===== src/rtl/rv_pkg.sv =====
// rtl/rv_pkg.sv - shared opcodes, funct3 width codes and memory-stage FSM states
package rv_pkg;

  localparam logic [6:0] OP_LOAD   = 7'b0000011;
  localparam logic [6:0] OP_STORE  = 7'b0100011;
  localparam logic [6:0] OP_JAL    = 7'b1101111;
  localparam logic [6:0] OP_JALR   = 7'b1100111;
  localparam logic [6:0] OP_BRANCH = 7'b1100011;

  localparam logic [2:0] F3_B  = 3'b000;
  localparam logic [2:0] F3_H  = 3'b001;
  localparam logic [2:0] F3_W  = 3'b010;
  localparam logic [2:0] F3_BU = 3'b100;
  localparam logic [2:0] F3_HU = 3'b101;

  typedef enum logic {
    IDLE,
    ACCESS
  } state_e;

  typedef enum logic [1:0] {
    SZ_BYTE,
    SZ_HALF,
    SZ_WORD
  } size_e;

  // Any funct3 outside the byte/half codes behaves as a word access.
  function automatic size_e access_size(input logic [2:0] f3);
    case (f3)
      F3_B, F3_BU: access_size = SZ_BYTE;
      F3_H, F3_HU: access_size = SZ_HALF;
      default:     access_size = SZ_WORD;
    endcase
  endfunction

  function automatic logic [1:0] size_offset(input size_e sz, input logic [1:0] a);
    case (sz)
      SZ_BYTE: size_offset = a;
      SZ_HALF: size_offset = {a[1], 1'b0};
      default: size_offset = 2'b00;
    endcase
  endfunction

  function automatic logic is_misaligned(input size_e sz, input logic [1:0] a);
    case (sz)
      SZ_BYTE: is_misaligned = 1'b0;
      SZ_HALF: is_misaligned = a[0];
      default: is_misaligned = (a != 2'b00);
    endcase
  endfunction

endpackage


===== src/rtl/load_align.sv =====
// rtl/load_align.sv - selects the load lane from a read word and sign/zero-extends it
module load_align
  import rv_pkg::*;
(
  input  logic [31:0] rdata,
  input  logic [1:0]  offset,
  input  logic [2:0]  funct3,
  output logic [31:0] result
);

  logic [31:0] shifted;
  logic [7:0]  lane_b;
  logic [15:0] lane_h;

  assign shifted = rdata >> {offset, 3'b000};
  assign lane_b  = shifted[7:0];
  assign lane_h  = shifted[15:0];

  always_comb begin
    result = rdata;
    case (funct3)
      F3_B:    result = {{24{lane_b[7]}}, lane_b};
      F3_H:    result = {{16{lane_h[15]}}, lane_h};
      F3_BU:   result = {24'd0, lane_b};
      F3_HU:   result = {16'd0, lane_h};
      default: result = rdata;
    endcase
  end

endmodule


===== src/rtl/memory_access.sv =====
// rtl/memory_access.sv - pipeline memory stage: issues loads/stores, returns results to write-back
// Optional MEM_MISALIGN_TRAP_EN: adds misalign output and traps misaligned accesses instead of masking.
module memory_access
  import rv_pkg::*;
#(
  parameter int MEM_AW = 30
) (
  input  logic              clk,
  input  logic              rst_n,
  input  logic              in_valid,
  output logic              in_ready,
  input  logic [31:0]       in_ir,
  input  logic [31:0]       in_pc,
  input  logic [31:0]       in_a,
  input  logic [31:0]       in_b,
  output logic              mem_req,
  output logic              mem_we,
  output logic [3:0]        mem_be,
  output logic [MEM_AW-1:0] mem_addr,
  output logic [31:0]       mem_wdata,
  input  logic [31:0]       mem_rdata,
  input  logic              mem_ack,
  output logic              out_valid,
  output logic [31:0]       IR,
  output logic [31:0]       RD,
  output logic [31:0]       A,
  output logic [31:0]       PC
`ifdef MEM_MISALIGN_TRAP_EN
  ,
  output logic              misalign
`endif
);

  state_e            state_q, state_d;
  logic              mem_req_q, mem_req_d;
  logic              mem_we_q, mem_we_d;
  logic [3:0]        mem_be_q, mem_be_d;
  logic [MEM_AW-1:0] mem_addr_q, mem_addr_d;
  logic [31:0]       mem_wdata_q, mem_wdata_d;
  logic              out_valid_q, out_valid_d;
  logic [31:0]       ir_q, ir_d;
  logic [31:0]       rd_q, rd_d;
  logic [31:0]       a_q, a_d;
  logic [31:0]       pc_q, pc_d;

  size_e       in_size;
  logic [1:0]  in_off;
  logic        in_is_load;
  logic        in_is_store;
  logic        in_trap;
  logic [3:0]  st_be;
  logic [31:0] st_wdata;
  logic [31:0] ld_result;
  logic        cur_is_load;

  assign in_size     = access_size(in_ir[14:12]);
  assign in_off      = size_offset(in_size, in_a[1:0]);
  assign in_is_load  = (in_ir[6:0] == OP_LOAD);
  assign in_is_store = (in_ir[6:0] == OP_STORE);
  assign cur_is_load = (ir_q[6:0] == OP_LOAD);

`ifdef MEM_MISALIGN_TRAP_EN
  logic misalign_q, misalign_d;
  assign in_trap  = (in_is_load || in_is_store) && is_misaligned(in_size, in_a[1:0]);
  assign misalign = misalign_q;
`else
  assign in_trap = 1'b0;
`endif

  // Store data is replicated across lanes; byte enables pick the live lane.
  always_comb begin
    st_be    = 4'b1111;
    st_wdata = in_b;
    case (in_size)
      SZ_BYTE: begin
        st_be    = 4'b0001 << in_off;
        st_wdata = {4{in_b[7:0]}};
      end
      SZ_HALF: begin
        st_be    = 4'b0011 << in_off;
        st_wdata = {2{in_b[15:0]}};
      end
      default: begin
        st_be    = 4'b1111;
        st_wdata = in_b;
      end
    endcase
  end

  load_align u_load_align (
    .rdata  (mem_rdata),
    .offset (size_offset(access_size(ir_q[14:12]), a_q[1:0])),
    .funct3 (ir_q[14:12]),
    .result (ld_result)
  );

  always_comb begin
    state_d     = state_q;
    mem_req_d   = mem_req_q;
    mem_we_d    = mem_we_q;
    mem_be_d    = mem_be_q;
    mem_addr_d  = mem_addr_q;
    mem_wdata_d = mem_wdata_q;
    out_valid_d = 1'b0;
    ir_d        = ir_q;
    rd_d        = rd_q;
    a_d         = a_q;
    pc_d        = pc_q;
`ifdef MEM_MISALIGN_TRAP_EN
    misalign_d  = 1'b0;
`endif
    case (state_q)
      IDLE: begin
        if (in_valid) begin
          ir_d = in_ir;
          pc_d = in_pc;
          a_d  = in_a;
          rd_d = 32'd0;
          if ((in_is_load || in_is_store) && !in_trap) begin
            state_d     = ACCESS;
            mem_req_d   = 1'b1;
            mem_we_d    = in_is_store;
            mem_be_d    = in_is_store ? st_be : 4'b1111;
            mem_addr_d  = in_a[MEM_AW+1:2];
            mem_wdata_d = in_is_store ? st_wdata : 32'd0;
          end else begin
            out_valid_d = 1'b1;
`ifdef MEM_MISALIGN_TRAP_EN
            misalign_d  = in_trap;
`endif
          end
        end
      end
      ACCESS: begin
        if (mem_ack) begin
          state_d     = IDLE;
          mem_req_d   = 1'b0;
          mem_we_d    = 1'b0;
          out_valid_d = 1'b1;
          rd_d        = cur_is_load ? ld_result : 32'd0;
        end
      end
      default: state_d = IDLE;
    endcase
  end

  always_ff @(posedge clk or negedge rst_n) begin
    if (!rst_n) begin
      state_q     <= IDLE;
      mem_req_q   <= 1'b0;
      mem_we_q    <= 1'b0;
      mem_be_q    <= 4'b0000;
      mem_addr_q  <= '0;
      mem_wdata_q <= 32'd0;
      out_valid_q <= 1'b0;
      ir_q        <= 32'd0;
      rd_q        <= 32'd0;
      a_q         <= 32'd0;
      pc_q        <= 32'd0;
`ifdef MEM_MISALIGN_TRAP_EN
      misalign_q  <= 1'b0;
`endif
    end else begin
      state_q     <= state_d;
      mem_req_q   <= mem_req_d;
      mem_we_q    <= mem_we_d;
      mem_be_q    <= mem_be_d;
      mem_addr_q  <= mem_addr_d;
      mem_wdata_q <= mem_wdata_d;
      out_valid_q <= out_valid_d;
      ir_q        <= ir_d;
      rd_q        <= rd_d;
      a_q         <= a_d;
      pc_q        <= pc_d;
`ifdef MEM_MISALIGN_TRAP_EN
      misalign_q  <= misalign_d;
`endif
    end
  end

  assign in_ready  = (state_q == IDLE);
  assign mem_req   = mem_req_q;
  assign mem_we    = mem_we_q;
  assign mem_be    = mem_be_q;
  assign mem_addr  = mem_addr_q;
  assign mem_wdata = mem_wdata_q;
  assign out_valid = out_valid_q;
  assign IR        = ir_q;
  assign RD        = rd_q;
  assign A         = a_q;
  assign PC        = pc_q;

endmodule


===== config.mk =====
export PLATFORM = ihp-sg13g2
export DESIGN_NAME = memory_access
export DESIGN_NICKNAME = d
export VERILOG_FILES = /design/src/rtl/rv_pkg.sv /design/src/rtl/load_align.sv /design/src/rtl/memory_access.sv
export SDC_FILE = /design/constraint.sdc
export NUM_CORES = 1
export LEC_CHECK = 0
export BUFFER_PORTS_ARGS = -buffer_cell sg13g2_buf_2
export CAP_MARGIN = 10
export CORE_MARGIN = 17
export CORE_UTILIZATION = 50
export CTS_BUF_LIST = sg13g2_buf_16
export CTS_CLUSTER_DIAMETER = 60
export CTS_CLUSTER_SIZE = 7
export DETAILED_ROUTE_END_ITERATION = 8
export GPL_TIMING_DRIVEN = 0
export PLACE_DENSITY = 0.91
export SLEW_MARGIN = 20
export SYNTH_ARGS = -nofsm -noshare
export SYNTH_HDL_FRONTEND = slang
export SYNTH_SLANG_ARGS = --single-unit
export TNS_END_PERCENT = 20

===== constraint.sdc =====
create_clock -name clk -period 1.9 [get_ports clk]
set_input_delay 0.095 -clock clk [delete_from_list [all_inputs] [get_ports clk]]
set_output_delay 0.095 -clock clk [all_outputs]
set_load 0.01 [all_outputs]

==> results.md <==
* First-pass GRT wire length at 68900 um
* Hold Fails Final Rpt at 0
* Die H at 209 um
* Die area at 0.0438 mm^2
* Share of layout cells above drive strength 1 at 35.3%
* Vias per cell at 6.32
* Dpl cell area at 0.0191 mm^2
* Syn nets at 839
* Number of global-route vias before repair at 8153
* Worst-path clk slew at 20 ps
* Violated checks: fanout limit
* Initial cell density of the core at 51.7%
* Final setup vio count at 0
* Slew margin rel. at 85.1%
* Routed WL at 47800 um
* Tapcells at 0
* Final nets at 1417
* Syn Area/Cell at 22.7 um^2
* Via count at 7942
* Worst skew pair latency at 290 ps
* H-tree levels at 5
* Final RePlAce weighted congestion at 0.605
* Post-Place Worst Slack at 135 ps
* Setup TNS at 0 ps
* Yosys top cell by area: dfrbpq_1
* Yosys warnings at 1
* Initial antenna violation count at 0
* Worst Path Required at 2060 ps
* Post-synthesis cell count at 675
* Max Transition Viols Final at 0
* DRC at 0
* Sw Ratio at 18.2%
* Syn Std Cell Area at 0.0154 mm^2
* Psw at 2350 uW
* Max_cap viols at 0
* P_int at 10600 uW
* Seq/Total Area, Yosys at 63.2%
* Crit-path cells: dlygate4sd3_1, buf_2, nand2_1, nor3_2, buf_8, buf_1, and3_1, a21oi_2, buf_8, buf_1, nand2_2
* Port Buffers at 358
* Most frequent cells in the layout: buf_2, dfrbpq_1, mux2_1, buf_1, dlygate4sd3_1
* Pins over their fanout limit at 1
* IO Pins at 362
* CP Capture Type: flip-flop
* Period utilisation layout at 97.4%
* CTS max path bufs at 3
* Worst setup path start: mem_ack
* Die width at 209 um
* Type of origin of the critical path: input port
* Final WS setup at 50.2 ps
* Design Area, Final at 0.0229 mm^2
* Combinational power share at 10.3%
* Synth cell types at 30
* Worst clock skew at 5.12 ps
* TritonCTS clock tree: done
* Total Power at 12900 uW
* Drt wl/cell at 38.1 um
* Max IR drop VDD at 5.73 mV
* Slowest stage delay, CP at 370 ps
* Post-route minimum period at 1850 ps
* RR Startpoint: IR[2]$_DFFE_PN0P_
* Dpl hpwl at 33000 um
* Post-DRT Antenna Nets at 0
* Largest net degree at the start of global routing at 17
* Clock share of power at 41.0%
* Max Fanout on Critical Path at 8
* Gr ovfl total at 0
* Hold Path Class: in -> reg
* P_leak at 0.688 uW
* Number of buffers created by CTS at 49
* Critical path type: in -> reg
* DR iter-0 viols at 613
* Most common cell after layout, fill and taps aside: buf_2
* Synth area leaders: dfrbpq_1, mux2_1, o21ai_1
* Placeable Area at 0.0297 mm^2
* Sink Count at 198
* Drt first pass iters at 4
* Sequential share of power at 48.6%
* Pwr Density at 563 mW/mm^2
* Post-CTS setup buffers at 0
* Synth-to-Final Area Change at 49.5%
* Slowest cell on crit path: dlygate4sd3_1
* Root Buffer Master: buf_16
* Status: finished with violations
* Ant diodes at 0
* Num rows at 45
* Synthesized flop and latch total at 198
* RSZ-0062 raised after global routing: no
* Least-Margin Pin Slew at 374 ps
* Arr. time, crit path at 2010 ps
* FMAX at 0.541 GHz
* Gr usage total at 14.2%
* Top-area cell type share of the netlist area at 63.2%
* Final design utilization at 77.2%
* Min-Delay Startpoint: in_pc[26]
==> sequential cells by signal (all words and copies together), names as in the netlist, 4 cells and up <==
register   flops
A             32
IR            32
PC            32
RD            32
mem_wdata     32
mem_addr      30
mem_be         4
==> path summary, 6_finish.rpt <==
| check | endpoint | slack, ps | cells after the start |
|---|---|---|---|
| setup / recovery | RD[27]$_DFFE_PN0P_ | 50 | 11 |
| min in group asynchronous | mem_wdata[22]$_DFFE_PN0P_ | 370 | 3 |
| max in group asynchronous | mem_wdata[10]$_DFFE_PN0P_ | 740 | 6 |
| hold reg to reg | mem_be[0]$_DFFE_PN0P_ | 280 | 2 |
| hold / removal | PC[26]$_DFFE_PN0P_ | 20 | 2 |
| setup reg to reg | RD[27]$_DFFE_PN0P_ | 110 | 9 |
==> repair_timing <==
item / CTS / global route
endpoints found under the hold margin: 114 / 0
resized for setup: 0 / 1
setup endpoints to repair: 0 / 12
hold buffers: 95 / 0
==> metrics by stage <==
step | cells | hold slack (ps)
global placement | 1033 | 252
CTS | 1257 | 0.0898
floorplan | 675 | 169
detailed placement | 1107 | 262
global route | 1257 | 1.48
finish | 1257 | 15.4
==> worst max-delay path: cells and delay by family <==
family                 cells  cell delay (ps)
buffers and inverters      6             1100
and+or+nand+nor            4              620
AOI/OAI and AO/OA          1              180
==> area by class of cell <==
cell class | count | area [um^2]
clock inverter | 6 | 32.7
timing repair buffer | 527 | 5340
sequential | 198 | 9700
clock buffer | 49 | 2220
fill | 1006 | 6770
buffer | 48 | 421
inverter | 41 | 223
multi-input combinational | 388 | 5010
==> cell families after synthesis <==
| group | count (synthesis) | synth area share, % |
|---|---|---|
| flip-flops | 198 | 63.2 |
| multiplexers | 139 | 17.3 |
| AND/OR/NAND/NOR | 135 | 7.89 |
| AO/OA/AOI/OAI | 114 | 7.39 |
| buffers and inverters | 89 | 4.20 |
==> routing by layer <==
metal / up-vias / wire length [um] / global-route usage, %
Metal4: 7 / 3400 / 1.73
Metal2: 3835 / 24800 / 36.5
Metal1: 3689 / - / -
Metal5: - / 43 / 0
Metal3: 411 / 19600 / 20.5
==> power by group through the flow <==
stage               registers (uW)  logic (uW)  clock network [uW]
floorplan                     6350         408                   0
global placement              6320        1110                   0
detailed placement            6290        1180                   0
CTS                           6270        1310                5260
global route                  6310        1420                5480
finish                        6280        1340                5300
==> cell usage after synthesis <==
library cell  count
dfrbpq_1        198
mux2_1          132
o21ai_1          54
nand2_1          43
inv_1            41
nand3_1          33
a22oi_1          32
buf_1            27
nor2b_1          20
buf_2            18
a21oi_1          17
nand2_2          10
a21o_1            9
nor3_1            8
mux4_1            7
and2_1            5
nor2_1            5
buf_8             2
nand2b_1          2
nor4_2            2
a21oi_2           1
a221oi_1          1
and3_1            1
and4_1            1
buf_4             1
nand3b_1          1
nand4_1           1
nor2b_2           1
nor3_2            1
or4_1             1
Note: power is estimated with default switching activity, not from simulation.
